## config.mk

```make
export PLATFORM = ihp-sg13g2
export DESIGN_NAME = gb_lcd_capture
export DESIGN_NICKNAME = d
export VERILOG_FILES = /design/src/rtl/gb_lcd_capture.sv
export SDC_FILE = /design/constraint.sdc
export NUM_CORES = 1
export LEC_CHECK = 0
export CORE_MARGIN = 22
export CORE_UTILIZATION = 39
export CTS_BUF_LIST = sg13g2_buf_4 sg13g2_buf_8
export DETAILED_ROUTE_END_ITERATION = 12
export DONT_BUFFER_PORTS = 1
export GPL_TIMING_DRIVEN = 0
export SETUP_SLACK_MARGIN = 0.3
export SLEW_MARGIN = 0
export SYNTH_ARGS = -nofsm -noshare
export SYNTH_HDL_FRONTEND = slang
export SYNTH_SLANG_ARGS = --single-unit
```

## constraint.sdc

```tcl
create_clock -name Clk -period 2.2 [get_ports Clk]
set_input_delay 0.44 -clock Clk [delete_from_list [all_inputs] [get_ports Clk]]
set_output_delay 0.44 -clock Clk [all_outputs]
set_load 0.1 [all_outputs]
```

## src/rtl/gb_lcd_capture.sv

```systemverilog
// Game Boy PPU pixel capture into a double-buffered 160x144 framebuffer.
// Tracks line/frame position, generates write addresses incrementally and flags malformed frames.
module gb_lcd_capture #(
  parameter int H_PIXELS = 160,
  parameter int V_LINES  = 144
) (
  input  logic        Clk,
  input  logic        Reset,
  input  logic        lcd_on,
  input  logic        frame_start,
  input  logic        line_start,
  input  logic        pix_valid,
  input  logic [1:0]  pix_data,
  input  logic        clr_err,
  output logic        fb_we,
  output logic [15:0] fb_waddr,
  output logic [1:0]  fb_wdata,
  output logic        rd_bank,
  output logic        frame_done,
  output logic [7:0]  frame_count,
  output logic        err_overrun,
  output logic        err_short
);

  typedef enum logic [1:0] {IDLE, LINE, WAIT_LINE} state_e;

  localparam logic [7:0]  X_LAST    = 8'(H_PIXELS - 1);
  localparam logic [7:0]  Y_LAST    = 8'(V_LINES - 1);
  localparam logic [14:0] LINE_STEP = 15'(H_PIXELS);

  state_e      state_q;
  logic [7:0]  x_q, y_q;
  logic [14:0] offset_q, line_base_q;
  logic        wr_bank_q;
  logic [7:0]  frame_count_q;
  logic        err_overrun_q, err_short_q;
  logic        fb_we_q, frame_done_q;
  logic [15:0] fb_waddr_q;
  logic [1:0]  fb_wdata_q;

  // Position of the pixel slot for this cycle, after any frame/line pulse is applied.
  logic [7:0]  cur_x_d, y_d;
  logic [14:0] cur_off_d, line_base_d;
  logic        open_d, abort_d, short_d, overrun_d, accept_d, frame_end_d, bank_d;

  always_comb begin
    // NOTE: every signal gets a default before the branches, so no latch can be inferred.
    open_d      = (state_q == LINE);
    abort_d     = 1'b0;
    short_d     = 1'b0;
    overrun_d   = 1'b0;
    cur_x_d     = x_q;
    y_d         = y_q;
    cur_off_d   = offset_q;
    line_base_d = line_base_q;

    if (lcd_on) begin
      if (frame_start) begin
        open_d      = 1'b1;
        cur_x_d     = '0;
        y_d         = '0;
        cur_off_d   = '0;
        line_base_d = '0;
        short_d     = (state_q != IDLE);
      end else if (line_start && state_q != IDLE) begin
        short_d = (state_q == LINE);
        if (y_q == Y_LAST) begin
          // Early end of the last line: the frame is abandoned without a swap.
          open_d  = 1'b0;
          abort_d = 1'b1;
        end else begin
          open_d      = 1'b1;
          cur_x_d     = '0;
          y_d         = y_q + 8'd1;
          cur_off_d   = line_base_q + LINE_STEP;
          line_base_d = line_base_q + LINE_STEP;
        end
      end else if (state_q == WAIT_LINE && pix_valid) begin
        overrun_d = 1'b1;
      end
    end

    accept_d    = lcd_on && open_d && pix_valid;
    frame_end_d = accept_d && (cur_x_d == X_LAST) && (y_d == Y_LAST);
    // The bank flips the edge after frame_done; a pixel accepted on that edge already uses the new bank.
    bank_d      = wr_bank_q ^ frame_done_q;
  end

  // NOTE: sequential state uses non-blocking assignments so every register samples pre-edge values.
  always_ff @(posedge Clk) begin
    if (Reset) begin
      state_q       <= IDLE;
      x_q           <= '0;
      y_q           <= '0;
      offset_q      <= '0;
      line_base_q   <= '0;
      wr_bank_q     <= 1'b0;
      frame_count_q <= '0;
      err_overrun_q <= 1'b0;
      err_short_q   <= 1'b0;
      fb_we_q       <= 1'b0;
      fb_waddr_q    <= '0;
      fb_wdata_q    <= '0;
      frame_done_q  <= 1'b0;
    end else begin
      fb_we_q      <= 1'b0;
      frame_done_q <= 1'b0;
      wr_bank_q    <= bank_d;
      if (frame_done_q) frame_count_q <= frame_count_q + 8'd1;

      err_overrun_q <= overrun_d | (err_overrun_q & ~clr_err);
      err_short_q   <= short_d   | (err_short_q   & ~clr_err);

      if (!lcd_on) begin
        state_q <= IDLE;
      end else if (open_d) begin
        state_q     <= LINE;
        x_q         <= cur_x_d;
        y_q         <= y_d;
        offset_q    <= cur_off_d;
        line_base_q <= line_base_d;
        if (accept_d) begin
          fb_we_q    <= 1'b1;
          fb_waddr_q <= {bank_d, cur_off_d};
          fb_wdata_q <= pix_data;
          x_q        <= cur_x_d + 8'd1;
          offset_q   <= cur_off_d + 15'd1;
          if (cur_x_d == X_LAST) begin
            state_q      <= frame_end_d ? IDLE : WAIT_LINE;
            frame_done_q <= frame_end_d;
          end
        end
      end else if (abort_d) begin
        state_q <= IDLE;
      end
    end
  end

  assign fb_we       = fb_we_q;
  assign fb_waddr    = fb_waddr_q;
  assign fb_wdata    = fb_wdata_q;
  assign rd_bank     = ~wr_bank_q;
  assign frame_done  = frame_done_q;
  assign frame_count = frame_count_q;
  assign err_overrun = err_overrun_q;
  assign err_short   = err_short_q;

endmodule

```

==> results of run 1 <==
power breakdown:
group	switching, mW	internal, mW	total (mW)
clock network	0.369	0.556	0.926
registers	0.0323	1.83	1.87
logic	0.0765	0.0340	0.111
final cells by class:
class                   instances  area, µm²  area share (%)
plain buffers                  35        314            3.62
clock buffers                  17        392            4.52
clock inverters                 6       32.7           0.377
inverters                      14       78.0           0.901
multi-input cells             341       3330            38.5
flip-flops and latches         74       3630            41.9
tie cells                      74        537            6.20
repair buffers                 36        343            3.96
layer usage:
layer	vias to the layer above	share of wire, %
Metal1	1815	-
Metal2	1550	51
Metal3	91	47
Metal4	0	2.5
Metal5	-	0
synth_stat cells:
master / count
buf_4: 1
a221oi_1: 12
xnor2_1: 19
and3_1: 3
or4_1: 3
dfrbpq_1: 74
o21ai_1: 26
a21oi_1: 25
nand3_1: 11
nand2_1: 39
nand2b_2: 1
buf_1: 22
nand4_1: 8
or2_1: 6
and4_1: 3
nor3_1: 18
nand3b_1: 2
inv_2: 1
mux2_1: 2
buf_8: 2
nor2_2: 1
inv_1: 13
a22oi_1: 12
nand2_2: 2
tiehi: 1
or3_1: 3
nand2b_1: 7
xor2_1: 16
buf_2: 10
a21o_1: 8
nor4_2: 3
nor4_1: 2
a21oi_2: 1
nor2b_1: 9
nor2_1: 89
and2_1: 10
worst reg2reg max path: stages, from the launching register on:
cell and delay [ns]:
dfrbpq_1 0.22, o21ai_1 0.10, buf_2 0.10, buf_1 0.15, nor3_1 0.23, and2_1 0.18, nand3b_1 0.13, o21ai_1 0.08
nand4_1 0.15, buf_4 0.12, nor4_1 0.19
state kept, by name, summed over array words and instances, names as in the netlist, 2 cells and up:
signal,flops
state_q,2
offset_q,15
fb_wdata,2
x_q,8
y_q,8
line_base_q,10
fb_waddr,16
frame_count,8
cell families (layout without fill, tap and decap cells):
group / Yosys count / after routing / synth area share [%]
simple gates: 220 / 220 / 25.8
flops: 74 / 74 / 49.4
buf+inv: 49 / 108 / 5.31
xor+xnor: 35 / 35 / 6.92
other cells: 1 / 74 / 0.0988
compound gates: 84 / 84 / 12.0
mux: 2 / 2 / 0.494
what timing repair did:
action | CTS | global route
hold endpoints to repair | 0 | 0
setup buffers | 5 | 7
pin swaps | 3 | 8
endpoints found under the setup margin | 32 | 30
gates resized for setup | 8 | 19
worst min-delay path by stage:
| stage | start | to | slack, ns |
|---|---|---|---|
| 6_report | pix_data[0] | fb_wdata[0] | 0.22 |
| 5_1_grt | pix_data[0] | fb_wdata[0] | 0.19 |
| 4_1_cts | pix_data[0] | fb_wdata[0] | 0.21 |
| 3_5_place_dp | line_base_q[12] | line_base_q[12] | 0.29 |
| 3_3_place_gp | line_base_q[12] | line_base_q[12] | 0.29 |
| 2_1_floorplan | line_base_q[12] | line_base_q[12] | 0.27 |
metrics by stage:
step                instance area (µm²)  utilization (%)  hold slack, ns  setup WS [ns]  TNS [ns]
finish                             8660             46.5           0.221          0.385         0
global route                       8660             46.5           0.193          0.273         0
CTS                                8520             45.8           0.208          0.273         0
detailed placement                 8050             43.2           0.292       -0.00644  -0.00644
global placement                   7870             42.3           0.289          0.250         0
floorplan                          7870                -           0.273          0.524         0
==> results_dict.tcl, run 1 <==
set metrics [dict create \
    grt_pass1_wl_um 23100 \
    critical_path_class "register to register" \
    numCtsBuffers 17 \
    coreArea_um2 18600 \
    critPathLaunch "state_q[0]" \
    area_growth_pct 18.0 \
    synth_cells 465 \
    rsz0062_at_grt "false" \
    max-slew-margin-rel_pct 79.4 \
    worst_path_dominant_cell_family "simple AND/OR/NAND/NOR gates" \
    ys_types 36 \
    drt_first_iter_violations 228 \
    drive_gt1_share_pct 9.72 \
    drc_errors 0 \
    metal2_usage_pct 14.6 \
    r2r-start "state_q[0]" \
    p_per_area_nw_per_um2 335 \
    yosysWarnings 1 \
    globalRoutemetal4Util_pct 0.0137 \
    antenna_found_initial 0 \
    synth_top_area_share_pct 49.4 \
    timing.critical_path.to "frame_done" \
    rows 36 \
    r2r_cells 10 \
    maxCapViolCount 0 \
    drv_slew 0 \
    grt_usage_pct 6.15 \
    vias_per_cell 5.79 \
    dp_cells 562 \
    r2r_slack_ns 0.38 \
    syn_area_um2 7340 \
    drtPass1Iterations 5 \
    wl_metal4_um 367 \
    path_cells "o21ai_1 -> buf_2 -> buf_1 -> nor3_1 -> and2_1 -> nand3b_1 -> o21ai_1 -> nand4_1 -> buf_4 -> nor4_1" \
    crit_top_cell "o21ai_1" \
    final_antenna_net_count 0 \
    cts_tree "done" \
    synth_area_per_cell_um2 15.8 \
    min_period_ns 1.82 \
    dpl.hpwl_um 11400 \
    drt_wl_total_um 14700 \
    cts_max_level 4 \
    layout_commonest_cell "nor2_1" \
    wl_metal3_um 6880 \
    critical_path_required_ns 2.37 \
    crit_fanout 8 \
    die_h_um 181 \
    outcome "complete, but fails checks" \
    cp-start-kind "register" \
    critPathBufInv 3 \
    clock_latency_ns 0.34 \
    violations "fanout limit" \
    fin_cells 597 \
    nWellTaps 0 \
    grt-busiest-layer "Metal2" \
    tightestPinTransition_ns 0.516 \
    gp_congestion 0.512 \
    fmax_ghz 0.551 \
    grt_overflow 0 \
    globalRoutemetal3Util_pct 10.4 \
    start_util_pct 39.4 \
    vias 3456 \
    leakagePower_nw 655 \
    post-route-period-util_pct 82.5 \
    fin_nets 602 \
    mostFrequentLayoutCells "nor2_1 (87), tiehi (74), dfrbpq_1 (70), buf_1 (46), nand2_1 (39)" \
    ys_seq_elements 74 \
    dieArea_um2 32800 \
    antenna_cells 0 \
    hold_buffers 0 \
    die_width_um 181 \
    path_depth 10 \
    wl_metal2_um 7490 \
    grt_pass1_vias 3519 \
    cts_max_path_buffers 2 \
    finClkSkew_ns 0.00977 \
    critPathSlowestCell "nor3_1" \
    ys_top_cells_by_area "dfrbpq_1 (49%), nor2_1 (8.8%), nand2_1 (3.9%)" \
    critPathMaxStageDelay_ns 0.23 \
    worstPathArrival_ns 1.99 \
    routedWlPerCell_um 24.7 \
    clkTransAtPathRegs_ns 0.03 \
    ir_drop_v 0.00391 \
    crit_path_end_kind "register" \
    total_power_mw 2.90 \
    cts_root_buffer "buf_4" \
    io_buffers 0 \
    fillCellCount 1122 \
    clock-sinks 74 \
    synth_area_leader_cell "dfrbpq_1" \
    ys_seq_area_share_pct 49.4 \
    hold_class "input pin to register" \
    r2r_end "frame_done" \
    finalHoldViolCount 0 \
    drv_fanout 1 \
    io-pin-count 40 \
    grt_max_degree 17 \
    setup_viol 0 \
    min_path_cells 2 \
]
Power figures use the tool's default switching activity.
==> run 2: changes to the inputs <==
clock period = 1.6 ns   (was 2.2 ns; I/O delays follow)
==> run 2 against run 1 <==
Compared with the run above:
- the run ends with fanout limit, setup timing unresolved
- non-clock buffer count grew 72
- largest power group unchanged
- register-to-register slack worse by 0.52 ns
- critical path depth grew 2
- utilization is 9.1 points higher
==> results_dict.tcl, run 2 (synthesis gave the netlist of run 1 again) <==
set metrics [dict create \
    hold_class "input pin to register" \
    wl_metal4_um 747 \
    worst_path_dominant_cell_family "simple AND/OR/NAND/NOR gates" \
    p_per_area_nw_per_um2 404 \
    coreArea_um2 18600 \
    grt_overflow 0 \
    antenna_found_initial 0 \
    largest_register_ffs 16 \
    maxCapViolCount 0 \
    wl_metal3_um 7010 \
    r2r_end "offset_q[10]" \
    mostFrequentLayoutCells "buf_1 (74), tiehi (74), dfrbpq_1 (64), nor2_1 (60), buf_8 (34)" \
    vias 3849 \
    critPathBufInv 5 \
    fin_ws_ns -0.139 \
    critical_path_class "register to register" \
    drv_fanout 1 \
    r2r_slack_ns -0.14 \
    critPathLaunch "y_q[0]" \
    vias_per_cell 5.68 \
    drv_slew 0 \
    outcome "complete, but fails checks" \
    gp_congestion 0.504 \
    rsz0062_at_grt "true" \
    r2r-start "y_q[0]" \
    post-route-period-util_pct 109 \
    die_width_um 181 \
    start_util_pct 39.4 \
    clkTransAtPathRegs_ns 0.04 \
    drt_wl_total_um 16500 \
    finClkSkew_ns 0.00748 \
    max-slew-margin-rel_pct 79.9 \
    clock-sinks 74 \
    crit_path_end_kind "register" \
    ir_drop_v 0.00350 \
    fmax_ghz 0.575 \
    wl_metal2_um 8790 \
    drive_gt1_share_pct 25.2 \
    design_area_um2 10300 \
    grt_max_degree 17 \
    grt_usage_pct 6.72 \
    r2r_cells 12 \
    drtPass1Iterations 4 \
    cts_tree "done" \
    finalHoldViolCount 0 \
    fin_nets 674 \
    io-pin-count 40 \
    io_buffers 0 \
    violations "fanout limit, setup timing" \
    drc_errors 0 \
    leakagePower_nw 594 \
    finalCoreUtilization_pct 55.6 \
    tightestPinTransition_ns 0.504 \
    setup_viol 27 \
    drt_first_iter_violations 260 \
    cp-start-kind "register" \
    numCtsBuffers 17 \
    path_cells "nand4_1 -> buf_2 -> nor4_2 -> buf_8 -> buf_16 -> o21ai_1 -> buf_2 -> buf_8 -> or4_1 -> or4_1 -> xnor2_1 -> nor2_1" \
    dpl.hpwl_um 11100 \
    cts_max_level 4 \
    antenna_cells 0 \
    grt_pass1_vias 3814 \
    hold_buffers 0 \
    timing.critical_path.to "offset_q[10]" \
    rows 36 \
    path_depth 12 \
    grt_pass1_wl_um 25100 \
    critPathSlowestCell "or4_1" \
    nWellTaps 0 \
    cts_root_buffer "buf_4" \
    dieArea_um2 32800 \
    cts_max_path_buffers 2 \
    die_h_um 181 \
    critPathMaxStageDelay_ns 0.23 \
    min_period_ns 1.74 \
    placed_area_um2 8240 \
    final_antenna_net_count 0 \
    worstPathArrival_ns 1.95 \
    critical_path_required_ns 1.81 \
    routedWlPerCell_um 24.4 \
    clock_latency_ns 0.34 \
    crit_fanout 6 \
    area_growth_pct 40.9 \
]
-- run 2: cell types whose count changed in the layout (fill, tap and decap cells not counted), sizes merged --
cell  previous run  this run
inv             20        29
buf             88       160
-- run 2: repair_timing --
| action | CTS | global route |
|---|---|---|
| pin swaps | 51 | 41 |
| setup endpoints to repair | 63 | 62 |
| setup buffers | 68 | 16 |
| gates resized for setup | 111 | 46 |
-- run 2: cell type report --
type                       instances  area [µm²]
multi-input combinational        341        3620
clock inverter                    15        81.6
timing repair buffer             108        1470
fill                             970        8270
inverter                          14        88.9
clock buffer                      17         392
sequential                        74        3640
tie                               74         537
buffer                            35         515
-- run 2: stage by stage --
step                      hold WS, ns  power (mW)  TNS [ns]  worst slack [ns]  instances
after global routing           0.0489        4.30     -6.00            -0.249        678
after detailed placement        0.290        2.75    -16.66            -0.642        562
after CTS                      0.0743        4.17    -0.999           -0.0912        662
after global placement          0.284        2.73     -1.81            -0.293        538
final                          0.0933        4.18     -1.29            -0.139        678
after floorplan                 0.273        2.70         0            0.0869        538
-- run 2: power by group --
group	switching, mW	internal [mW]
clock network	0.563	0.783
registers	0.0444	2.52
logic	0.134	0.133
total	0.741	3.44
-- run 2: worst min-delay path by stage --
stage,start,to,slack [ns],cells past startpoint
after global placement,line_base_q[12],line_base_q[12],0.28,2
final,pix_data[0],fb_wdata[0],0.09,2
after detailed placement,line_base_q[12],line_base_q[12],0.29,2
after global routing,pix_data[0],fb_wdata[0],0.05,2
after floorplan,line_base_q[12],line_base_q[12],0.27,2
after CTS,pix_data[0],fb_wdata[0],0.07,2
-- run 2: routing by layer --
layer	track usage (%)	share of wire [%]	vias to the layer above
Metal5	0	0	-
Metal4	0.219	4.5	0
Metal3	10.6	42	130
Metal2	16.8	53	1747
Metal1	-	-	1972
==> run 3: changes to the inputs <==
CORE_MARGIN = 20   (was 22)
SETUP_SLACK_MARGIN = not set   (was 0.3)
==> run 3 against run 2 <==
Compared with the run above:
- the flow still finishes with violations (fanout limit, setup timing)
- final cell count fell by 5.2%
- sequential share of layout area increased by 2.5 points
- largest cell class unchanged
- power decreased by 2.5%
- sequential power about the same
- register-to-register slack improved by 0.04 ns
- clock skew decreased by 0.0020 ns
- via count fell by 4.2%
- worst hold slack improved by 0.0024 ns
==> results_dict.tcl, run 3 (synthesis gave the netlist of run 1 again) <==
set metrics [dict create \
    crit_fanout 6 \
    rsz0062_at_grt "true" \
    start_util_pct 40.6 \
    io_buffers 0 \
    drc_errors 0 \
    die_h_um 177 \
    hold_class "input pin to register" \
    dpl.hpwl_um 11000 \
    dieArea_um2 31400 \
    min_period_ns 1.70 \
    max-slew-margin-rel_pct 80.3 \
    cts_tree "done" \
    grt_pass1_vias 3628 \
    dp_cells 562 \
    post-place-ws_ns -0.587 \
    min_path_cells 2 \
    largest_register_ffs 16 \
    fin_cells 643 \
    cts_max_level 4 \
    drive_gt1_share_pct 18.4 \
    cp-start-kind "register" \
    holdWs_ns 0.0957 \
    die_width_um 177 \
    drt_wl_total_um 15500 \
    clkTransAtPathRegs_ns 0.04 \
    violations "fanout limit, setup timing" \
    fin_ws_ns -0.101 \
    leakagePower_nw 586 \
    grt_pass1_wl_um 23400 \
    cts_root_buffer "buf_4" \
    coreArea_um2 18100 \
    fillCellCount 995 \
    fmax_ghz 0.588 \
    setup_viol 18 \
    vias_per_cell 5.73 \
    io-pin-count 40 \
    rows 35 \
    gp_congestion 0.498 \
    r2r_end "offset_q[13]" \
    drv_fanout 1 \
    antenna_cells 0 \
    hold_path_end "fb_wdata[1]" \
    finalCoreUtilization_pct 53.3 \
    grt_usage_pct 6.66 \
    ir_drop_v 0.00620 \
    final_antenna_net_count 0 \
    layout_commonest_cell "nor2_1" \
    grt_max_degree 17 \
    clock-sinks 74 \
    worstPathArrival_ns 1.91 \
    routedWlPerCell_um 24.1 \
    crit_path_end_kind "register" \
    fin_nets 648 \
    maxCapViolCount 0 \
    numCtsBuffers 17 \
    post-route-period-util_pct 106 \
    outcome "complete, but fails checks" \
    critical_path_required_ns 1.80 \
    r2r_cells 10 \
    total_power_mw 4.08 \
    mostFrequentLayoutCells "nor2_1 (79), buf_1 (74), tiehi (74), dfrbpq_1 (65), nand2_1 (31)" \
    area_growth_pct 31.5 \
    tightestPinTransition_ns 0.494 \
    vias 3686 \
    grt_overflow 0 \
    critical_path_class "register to register" \
    finalHoldViolCount 0 \
    r2r-start "y_q[3]" \
    antenna_found_initial 0 \
    nWellTaps 0 \
    r2r_slack_ns -0.10 \
    finClkSkew_ns 0.00548 \
    cts_max_path_buffers 2 \
    drv_slew 0 \
    drtPass1Iterations 4 \
    clock_latency_ns 0.34 \
    drt_first_iter_violations 189 \
    p_per_area_nw_per_um2 422 \
    holdCritStartpoint "pix_data[1]" \
]
-- run 3: worst max-delay path by stage --
stage / startpoint / endpoint / slack [ns] / depth (start not counted)
6_report: y_q[3] / offset_q[13] / -0.10 / 10
5_1_grt: y_q[3] / offset_q[13] / -0.19 / 10
4_1_cts: y_q[0] / offset_q[14] / -0.06 / 11
3_5_place_dp: y_q[1] / x_q[7] / -0.59 / 11
3_3_place_gp: y_q[2] / frame_done / -0.28 / 7
2_1_floorplan: y_q[1] / offset_q[13] / 0.03 / 9
-- run 3: report_power, final --
group          switching [mW]  internal [mW]  total, mW
Combinational           0.124          0.108      0.232
Sequential             0.0448           2.52       2.57
Clock                   0.512          0.765       1.28
Total                   0.681           3.40       4.08
-- run 3: worst max-delay path, stage by stage (launching register included) --
cell and delay (ns):
dfrbpq_2 0.19, nand4_1 0.17, buf_1 0.11, or4_1 0.20
buf_8 0.10, a221oi_1 0.21, or2_1 0.14, and4_1 0.19
buf_8 0.09, nand2_2 0.04, a221oi_1 0.12
-- run 3: what timing repair did --
action | CTS | global route
hold buffers | 0 | 0
setup buffers | 23 | 40
setup endpoints to repair | 54 | 45
cloned | 0 | 0
pin swaps | 22 | 40
resized for setup | 52 | 69
-- run 3: per-layer routing --
| layer | track usage (%) | wire, µm |
|---|---|---|
| Metal5 | 0 | 81 |
| Metal2 | 16.0 | 7780 |
| Metal4 | 0.262 | 757 |
| Metal3 | 10.9 | 6910 |
-- run 3: layout make-up --
| cell class | count | area, µm² | area share, % |
|---|---|---|---|
| Sequential cell | 74 | 3640 | 37.7 |
| Clock buffer | 17 | 392 | 4.06 |
| Buffer | 32 | 421 | 4.36 |
| Multi-Input combinational cell | 341 | 3510 | 36.4 |
| Inverter | 14 | 78.0 | 0.808 |
| Tie cell | 74 | 537 | 5.56 |
| Timing Repair Buffer | 85 | 1040 | 10.7 |
| Clock inverter | 6 | 32.7 | 0.338 |
-- run 3: stage by stage --
stage                     instance area (µm²)  setup TNS (ns)
after floorplan                          7870               0
after global placement                   7870           -3.82
after detailed placement                 8050          -17.37
after CTS                                8910          -0.193
after global routing                     9650           -3.20
final                                    9650          -0.818
